===== src/rtl/countdown_timer.sv =====
// ---------------------------------------------------------------------------
// countdown_timer
//   8-digit BCD countdown timer. Digits are loaded one at a time from the DIP
//   switches, then the value counts down by one every PRESCALE clock cycles.
//   The alarm output is raised when the value reaches zero.
//
// Ports
//   clk        in   1   system clock
//   reset      in   1   asynchronous, active-low reset
//   dip        in   8   [6:4] digit index (0 = least significant), [3:0] value,
//                       [7] unused
//   aux1       in   1   active-low button: pause / clear / acknowledge
//   aux2       in   1   active-low button: start / resume / acknowledge
//   aux3       in   1   active-low button: write digit / acknowledge
//   bcd        out  32  eight BCD digits, digit k at bcd[4k+3:4k]
//   running    out  1   high while counting
//   paused     out  1   high while paused
//   alarm      out  1   high once the count has reached zero
//   tick       out  1   one-cycle pulse on each prescaler wrap while counting
//   dbg_state  out  2   current FSM state (IDLE=0, RUN=1, PAUSE=2, DONE=3)
//
// Button events: each pin goes through a two-stage synchronizer followed by a
// falling-edge detector, so a press is a single event however long it is held.
// A pin sampled low at edge n produces an event that is acted on at edge n+2.
// When several events arrive in the same cycle, aux1 beats aux2 beats aux3.
// ---------------------------------------------------------------------------
module countdown_timer #(
    parameter int unsigned PRESCALE = 120000
) (
    input  logic        clk,
    input  logic        reset,
    input  logic [7:0]  dip,
    input  logic        aux1,
    input  logic        aux2,
    input  logic        aux3,
    output logic [31:0] bcd,
    output logic        running,
    output logic        paused,
    output logic        alarm,
    output logic        tick,
    output logic [1:0]  dbg_state
);

    localparam int unsigned PW = (PRESCALE > 1) ? $clog2(PRESCALE) : 1;
    localparam logic [PW-1:0] PRESC_LAST = PW'(PRESCALE - 1);

    typedef enum logic [1:0] {
        S_IDLE  = 2'd0,
        S_RUN   = 2'd1,
        S_PAUSE = 2'd2,
        S_DONE  = 2'd3
    } state_t;

    state_t         state_q, state_d;
    logic [31:0]    bcd_q, bcd_d;
    logic [PW-1:0]  presc_q, presc_d;

    // Button synchronizers, bit order {aux3, aux2, aux1}. They reset to the
    // released (high) level so reset release never looks like a press.
    logic [2:0]     sync1_q, sync2_q, last_q;
    logic [2:0]     fall;
    logic           ev1, ev2, ev3, ev_any;

    logic           tick_c;
    logic [31:0]    bcd_dec_c;
    logic [3:0]     dip_val;

    logic           unused_dip7;
    assign unused_dip7 = dip[7];

    // BCD minus one with the borrow rippling up from digit 0.
    function automatic logic [31:0] bcd_dec(input logic [31:0] v);
        logic [31:0] r;
        logic        borrow;
        r      = v;
        borrow = 1'b1;
        for (int k = 0; k < 8; k++) begin
            if (borrow) begin
                if (v[4*k +: 4] == 4'd0) begin
                    r[4*k +: 4] = 4'd9;
                end else begin
                    r[4*k +: 4] = v[4*k +: 4] - 4'd1;
                    borrow      = 1'b0;
                end
            end
        end
        return r;
    endfunction

    always_ff @(posedge clk or negedge reset) begin
        if (!reset) begin
            sync1_q <= 3'b111;
            sync2_q <= 3'b111;
            last_q  <= 3'b111;
        end else begin
            sync1_q <= {aux3, aux2, aux1};
            sync2_q <= sync1_q;
            last_q  <= sync2_q;
        end
    end

    assign fall   = last_q & ~sync2_q;
    assign ev1    = fall[0];
    assign ev2    = fall[1] & ~fall[0];
    assign ev3    = fall[2] & ~fall[1] & ~fall[0];
    assign ev_any = |fall;

    assign tick_c    = (state_q == S_RUN) && (presc_q == PRESC_LAST);
    assign bcd_dec_c = bcd_dec(bcd_q);
    assign dip_val   = (dip[3:0] > 4'd9) ? 4'd9 : dip[3:0];

    always_ff @(posedge clk or negedge reset) begin
        if (!reset) begin
            state_q <= S_IDLE;
            bcd_q   <= '0;
            presc_q <= '0;
        end else begin
            state_q <= state_d;
            bcd_q   <= bcd_d;
            presc_q <= presc_d;
        end
    end

    always_comb begin
        state_d = state_q;
        bcd_d   = bcd_q;
        presc_d = presc_q;
        unique case (state_q)
            S_IDLE: begin
                if (ev1) begin
                    bcd_d = '0;
                end else if (ev2) begin
                    // Starting from zero would alarm immediately; ignore it.
                    if (bcd_q != 32'd0) begin
                        state_d = S_RUN;
                        presc_d = '0;
                    end
                end else if (ev3) begin
                    bcd_d[{dip[6:4], 2'b00} +: 4] = dip_val;
                end
            end
            S_RUN: begin
                presc_d = tick_c ? '0 : presc_q + 1'b1;
                if (tick_c) begin
                    bcd_d = bcd_dec_c;
                    // Reaching zero takes precedence over a same-cycle pause.
                    if (bcd_dec_c == 32'd0) begin
                        state_d = S_DONE;
                    end else if (ev1) begin
                        state_d = S_PAUSE;
                    end
                end else if (ev1) begin
                    state_d = S_PAUSE;
                end
            end
            S_PAUSE: begin
                if (ev1) begin
                    state_d = S_IDLE;
                    bcd_d   = '0;
                end else if (ev2) begin
                    state_d = S_RUN;
                end
            end
            S_DONE: begin
                bcd_d = '0;
                if (ev_any) begin
                    state_d = S_IDLE;
                end
            end
            default: begin
                state_d = S_IDLE;
            end
        endcase
    end

    assign bcd       = bcd_q;
    assign running   = (state_q == S_RUN);
    assign paused    = (state_q == S_PAUSE);
    assign alarm     = (state_q == S_DONE);
    assign tick      = tick_c;
    assign dbg_state = state_q;

endmodule


===== config.mk =====
export PLATFORM = ihp-sg13g2
export DESIGN_NAME = countdown_timer
export DESIGN_NICKNAME = d
export VERILOG_FILES = /design/src/rtl/countdown_timer.sv
export SDC_FILE = /design/constraint.sdc
export NUM_CORES = 1
export LEC_CHECK = 0
export BUFFER_PORTS_ARGS = -buffer_cell sg13g2_buf_2
export CAP_MARGIN = 40
export CORE_ASPECT_RATIO = 1.25
export CORE_MARGIN = 20
export CORE_UTILIZATION = 30
export DETAILED_ROUTE_END_ITERATION = 16
export PLACE_DENSITY = 0.5
export SYNTH_ARGS = -nofsm -noshare
export SYNTH_HDL_FRONTEND = slang
export SYNTH_SLANG_ARGS = --single-unit

===== constraint.sdc =====
create_clock -name clk -period 2.25 [get_ports clk]
set_input_delay 0.225 -clock clk [delete_from_list [all_inputs] [get_ports clk]]
set_output_delay 0.225 -clock clk [all_outputs]
set_load 0.02 [all_outputs]

==> results.md, run 1 <==
* Via count at about 3.8k
* Status: finished, violations left
* Design Power at between 4 and 5 mW
* Hold-fix buffers at CTS at 0
* Fill count at between 1k and 1.5k
* Die W at about 180 um
* Reg clk slew, reported paths at roughly 30 ps
* Root Driver: buf_8
* CTS tree: built
* Final setup fails at 0
* Mean post-synth cell area at 14.6 um^2
* Final hold viol count at 0
* Area growth syn-to-layout at 13.4%
* Multi-input gate area in the final layout at approximately 3500 um^2
* # Max-Cap Violations at 0
* Die span in y at about 210 um
* Post-route insts no fill at 550
* WS Path Type: reg2reg
* Minimum clock period at around 1800 ps
* Design area at slightly above 8000 um^2
* Post-CTS Setup Bufs at 0
* CTS Buf Count at 17
* Yosys reg bits at 60
* Later-pin clock latency in the skew report at around 290 ps
* Synth Net Count at between 500 and 600
* Ant. Diodes at 0
* WL final at 16100 um
* Final Cycle Share at between 80% and 90%
* Post-route clock skew at between 5 and 6 ps
* Tap Cells at 0
* GR Overflow Total at 0
* Sinks on Clock Net at 60
* Iter 0 DRT Violations at between 200 and 250
* Worst path arrival time at roughly 2000 ps
* Remaining DRCs at 0
* Ys flop type: dfrbpq_1
* Die ar. at 37700 um^2
* Post-DRT Antenna Nets at 0
* H-tree levels at 4
* Max-fanout violation count at 1
* DP HPWL at around 12000 um
* Max-slew violation count at 0
* Register area share after synthesis at 41.3%
* Synth cell types at 35
* FF/Latch Area at slightly below 3000 um^2
* CP bufs+invs at 0
* CP Capture Type: flip-flop
* Post-Syn Area at 7120 um^2
* Hold_ws at 36.4 ps
* Ports at 51
* Resized cells post-CTS at 0
* Max Fclk at between 500 and 600 MHz
* RSZ-0062 raised after global routing: no
* All-Layer GR Usage at about 6.0%
* Crit-path slowest cell: nand3_1
* Crit-path max cell delay at 460 ps
* Critical-path cell list: nor2b_1 -> nand4_1 -> o21ai_1 -> nand3_1 -> o21ai_1 -> o21ai_1
* Vias per cell at roughly 6.9
* Crit-path leading delay family: simple AND/OR/NAND/NOR gates
* Share of layout cells above drive strength 1 at 15.3%
* Gp weighted congestion at between 0.5 and 0.6
* Worst-path maximum fanout at 8
* Startpoint type of the worst setup path: flip-flop
* Global-route wire length before repair at 25400 um
* Largest net degree at the start of global routing at 17
* Placed Cells at ~530
* Vias in the first global route at around 3.8k
* Max clock buf depth at 2
* Placed instance area at ~7300 um^2
* Crit-path most repeated cell: o21ai_1
* Synth Instances at between 400 and 500
* Placeable Area at around 23000 um^2
* Drt first pass iters at 4
* PwrDens at around 540 nW/um^2
* Row count at 44
* Fin nets at 561
* Hold crit path type: in2reg
* Worst-Margin Slew at between 400 and 500 ps
* Synth warnings at 1
* Wire length per cell at between 20 and 30 um
* Pleak at 966 nW
* Rel. slew slack at around 84%
* Maximum vdd ir drop at 0.00569 V
* R2r setup slk at approximately 410 ps
* Violated checks: fanout limit
* Initial antenna violation count at 0
* CP required at about 2400 ps
* Input/output buffers at 49
* Starting Density at 31.2%
* Setup TNS at 0 ps
-- per-stage QoR --
step / setup slack [ps] / util (%)
detailed placement: 426 / 32.0
global route: 242 / 35.4
global placement: 452 / 32.0
CTS: 400 / 35.4
finish: 409 / 35.4
floorplan: 815 / -
-- layer usage --
metal	vias up	routed length [um]	global-route usage, %
Metal5	-	18	0
Metal4	2	621	0
Metal3	126	7010	9.33
Metal2	1745	8470	15.3
Metal1	1905	-	-
-- power by group --
group,switching [mW],internal [mW]
clock,0.408,1.07
combinational,0.646,0.364
sequential,0.189,1.70
-- logic make-up after synthesis --
kind of cell / Yosys count / synth area share [%]
multiplexers: 7 / 1.78
flip-flops: 60 / 41.3
AND/OR/NAND/NOR: 197 / 26.4
XOR/XNOR: 2 / 0.408
AO/OA/AOI/OAI: 148 / 20.5
buffers and inverters: 75 / 9.60
-- final timing paths --
check                                 from  cells past startpoint          to
min in group asynchronous            reset                      1     bcd[17]
max in group asynchronous            reset                      3     bcd[11]
worst min register to register  sync1_q[2]                      0  sync2_q[2]
worst max register to register  presc_q[7]                      6     bcd[29]
worst max-delay path            presc_q[7]                      6     bcd[29]
worst min-delay path                  aux1                      2  sync1_q[0]
-- placed cells by master, fill, tap and decap left out, types with 2 or more instances in the layout --
| cell type | synthesis | routed |
|---|---|---|
| nand3_1 | 17 | 17 |
| nor4_2 | 8 | 8 |
| nand2_1 | 29 | 29 |
| or3_1 | 3 | 3 |
| nand2_2 | 2 | 2 |
| a21o_1 | 7 | 7 |
| nor3_1 | 27 | 27 |
| nand2b_1 | 12 | 12 |
| nand4_1 | 9 | 9 |
| mux2_1 | 7 | 7 |
| a22oi_1 | 37 | 37 |
| xnor2_1 | 2 | 2 |
| dfrbpq_1 | 60 | 60 |
| nor4_1 | 7 | 7 |
| nor2_1 | 37 | 37 |
| nor2b_1 | 12 | 12 |
| a21oi_1 | 27 | 27 |
| o21ai_1 | 72 | 72 |
| nand3b_1 | 2 | 2 |
| and4_1 | 2 | 2 |
| and2_1 | 15 | 15 |
| a221oi_1 | 4 | 4 |
| or2_1 | 5 | 5 |
| and3_1 | 4 | 4 |
| inv_1 | 35 | 39 |
| nor3_2 | 4 | 4 |
| buf_16 | 1 | 16 |
| buf_1 | 21 | 29 |
| buf_2 | 3 | 50 |
-- layout make-up --
| type | instances | share of cell area [%] |
|---|---|---|
| flip-flops and latches | 60 | 36.4 |
| repair buffers | 79 | 8.22 |
| clock buffers | 17 | 9.28 |
| multi-input cells | 354 | 43.3 |
| clock inverters | 4 | 0.270 |
| inverters | 36 | 2.49 |
-- registers in the layout (all words and copies together), names as in the netlist --
signal     flops
last_q         3
presc_q       17
sync1_q        3
bcd           32
sync2_q        3
dbg_state      2
-- Yosys cell counts, drive strengths merged (5+ instances only) --
master,n,share of area (%)
nand4,9,1.4
buf,39,6.8
nand2,31,3.3
a21oi,28,3.6
nand2b,12,1.5
dfrbpq,60,41
nand3,17,2.2
mux2,7,1.8
nor3,31,4.4
nor2,38,3.9
or2,5,0.64
nor2b,12,1.5
nor4,15,3.5
inv,36,2.8
o21ai,72,9.2
a22oi,37,5.6
a21o,7,1.2
and2,15,1.9
Power figures use the tool's default switching activity.
==> run 2: changes to the inputs <==
clock period = 1.8 ns   (was 2.25 ns; I/O delays follow)
==> run 2 against run 1 <==
The flow still finishes with violations (fanout limit); global-route usage about the same; final area up 3.3%; critical path depth unchanged; clock-buffer cell count unchanged; clock power up 24%; combinational power up 36%; via count up 0.45%; register-to-register slack worse by 240 ps; non-clock buffer count up 24; sequential share of layout area down 1.1 points; die area unchanged.
==> results.md, run 2 (synthesized netlist as in run 1, its figures left out) <==
* Max clock buf depth at 2 (unchanged)
* CTS tree: built (unchanged)
* Design area at 8340 um^2 (was 8080 um^2)
* GR Overflow Total at 0 (unchanged)
* Sinks on Clock Net at 60 (unchanged)
* WL final at 16300 um (was 16100 um)
* CP Capture Type: primary output (was flip-flop)
* Fin nets at 585 (was 561)
* Worst-Margin Slew at 404 ps (was 407 ps)
* Most frequent cells in the layout: o21ai_1 (72), dfrbpq_1 (60), buf_2 (52), buf_1 (44), inv_1 (39) (was o21ai_1 (72), dfrbpq_1 (60), buf_2 (50), inv_1 (39))
* Metal4 wire len at 735 um (was 621 um)
* NetSw at 1.56 mW (was 1.24 mW)
* Vias in the first global route at 3760 (was 3751)
* Starting Density at 31.2% (unchanged)
* Post-route clock skew at 9.94 ps (was 5.59 ps)
* Placeable Area at 22800 um^2 (unchanged)
* CTS Buf Count at 17 (unchanged)
* Global-route wire length before repair at 25300 um (was 25400 um)
* Fill count at 1520 (was 1485)
* Critical-path cell list: inv_1 -> nand2_1 -> buf_1 -> buf_1 -> nor4_2 -> buf_2 (was nor2b_1 -> nand4_1 -> o21ai_1 -> nand3_1 -> o21ai_1 -> o21ai_1)
* Metal3 WL post-DR at 7060 um (was 7010 um)
* Hold crit path type: in2async (was in2reg)
* Ports at 51 (unchanged)
* RSZ-0062 raised after global routing: no (unchanged)
* Minimum clock period at between 1500 and 2000 ps
* Worst reg-to-reg path cell count at 8 (was 6)
* Startpoint type of the worst setup path: flip-flop (unchanged)
* Setup TNS at 0 ps (unchanged)
* Sw frac at 28.2% (was 28.4%)
* Final setup fails at 0 (unchanged)
* Crit-path slowest cell: dfrbpq_1 (was nand3_1)
* H-tree levels at 4 (unchanged)
* Row count at 44 (unchanged)
* Root Driver: buf_8 (unchanged)
* Remaining DRCs at 0 (unchanged)
* Tap Cells at 0 (unchanged)
* Status: finished, violations left (unchanged)
* Via count at 3795 (was 3778)
* Worst r2r src: presc_q[7] (unchanged)
* Die span in y at 212 um (unchanged)
* R2r setup slk at 170 ps (was 410 ps)
* Multi-input gate area in the final layout at 3510 um^2 (was 3500 um^2)
* Worst path arrival time at 1460 ps (was 2010 ps)
* Max-slew violation count at 0 (unchanged)
* Metal2 WL at 8480 um (was 8470 um)
* Vias per cell at 6.61 (was 6.87)
* Die W at 178 um (unchanged)
* Ant. Diodes at 0 (unchanged)
* Gp weighted congestion at 0.505 (was 0.501)
* Iter 0 DRT Violations at 212 (was 247)
* # Max-Cap Violations at 0 (unchanged)
* Later-pin clock latency in the skew report at 300 ps (was 290 ps)
* Die ar. at 37700 um^2 (unchanged)
* Logic pwr share at 24.9% (was 23.1%)
* Post-route insts no fill at 574 (was 550)
* Initial antenna violation count at 0 (unchanged)
* Final Cycle Share at between 90% and 100%
* Maximum vdd ir drop at 0.0224 V (was 0.00569 V)
* All-Layer GR Usage at 5.99% (about the same)
* Final hold viol count at 0 (unchanged)
* Reg power frac at 41.8% (was 43.2%)
* Rel. slew slack at 83.9% (was 83.8%)
* Area growth syn-to-layout at 17.1% (was 13.4%)
* FF/Latch Area at 2940 um^2 (unchanged)
* Clock share of power at 33.3% (was 33.7%)
* Int Pwr at 3.97 mW (was 3.13 mW)
* Reg clk slew, reported paths at 30 ps (about the same)
* Design Power at 5.53 mW (was 4.37 mW)
* WS Path Type: reg2out (was reg2reg)
* Hold_ws at 117 ps (was 36.4 ps)
* Share of layout cells above drive strength 1 at 15.9% (was 15.3%)
* Crit-path most repeated cell: buf_1 (was o21ai_1)
* PwrDens at 663 nW/um^2 (was 542 nW/um^2)
* Wire length per cell at 28.3 um (was 29.3 um)
* Reg-to-Reg End: bcd[29] (unchanged)
* Violated checks: fanout limit (unchanged)
* DP HPWL at 12700 um (was 12400 um)
* CP required at 1620 ps (was 2410 ps)
* Max reg flops at 32 (unchanged)
* Placed instance area at 7440 um^2 (was 7300 um^2)
* Pleak at 943 nW (was 966 nW)
* Worst-path maximum fanout at 8 (unchanged)
* Max Fclk at a little over 600 MHz
* Drt first pass iters at 4 (unchanged)
* Largest net degree at the start of global routing at 17 (unchanged)
* Input/output buffers at 49 (unchanged)
* Crit-path max cell delay at 250 ps (was 460 ps)
* Max-fanout violation count at 1 (unchanged)
* Commonest non-fill, non-tap cell in the layout: o21ai_1 (unchanged)
* Post-DRT Antenna Nets at 0 (unchanged)
* Placed Cells at 545 (was 529)
* Highest Signal Layer: Metal4 (was Metal5)
==> run 2: changes by cell type in the layout (fill, tap and decap cells not counted), sizes merged <==
cell	before	now
dlygate4sd3	0	3
buf	96	117
==> run 2: per-stage QoR <==
stage | worst slack, ps | utilization, %
5_1_grt | 26.5 | 36.5
6_report | 164 | 36.5
3_3_place_gp | 191 | 32.6
3_5_place_dp | 167 | 32.6
4_1_cts | 38.5 | 36.2
2_1_floorplan | 365 | -
==> run 2: area by class of cell <==
type                    count  share of cell area (%)
repair buffers            103                    11.0
multi-input cells         354                    42.1
clock inverters             4                   0.261
flip-flops and latches     60                    35.2
inverters                  36                    2.42
clock buffers              17                    8.99
==> run 2: layer usage <==
layer / vias to the layer above / GRT usage [%]
Metal2: 1757 / 15.1
Metal1: 1950 / -
Metal5: - / 0
Metal4: 0 / 0.107
Metal3: 88 / 9.39
==> run 2: power groups by stage <==
stage | sequential, mW | clock (mW) | combinational (mW)
global placement | 2.32 | 0 | 1.34
floorplan | 2.38 | 0 | 0.933
CTS | 2.31 | 1.87 | 1.36
detailed placement | 2.33 | 0 | 1.35
finish | 2.31 | 1.84 | 1.37
global route | 2.34 | 1.93 | 1.53
==> run 2: how the worst max path moves through the flow <==
stage | start | end | slack [ps] | cells past startpoint
finish | dbg_state[1] | tick | 160 | 6
detailed placement | bcd[6] | presc_q[16] | 170 | 7
CTS | dbg_state[1] | tick | 40 | 6
global route | dbg_state[1] | tick | 30 | 6
global placement | bcd[6] | presc_q[16] | 190 | 7
floorplan | bcd[1] | presc_q[11] | 360 | 9
==> run 2: worst max-delay path, delay by kind of cell, from the launching register on <==
kind / cells / cell delay (ps)
buffers and inverters: 4 / 600
and+or+nand+nor: 2 / 310
DFF: 1 / 250
==> run 2: repair_timing <==
item | in CTS | in global routing
hold endpoints to repair | 3 | 0
gates resized for setup | 0 | 1
hold buffers | 3 | 0
setup endpoints to repair | 0 | 7
setup buffers | 0 | 5
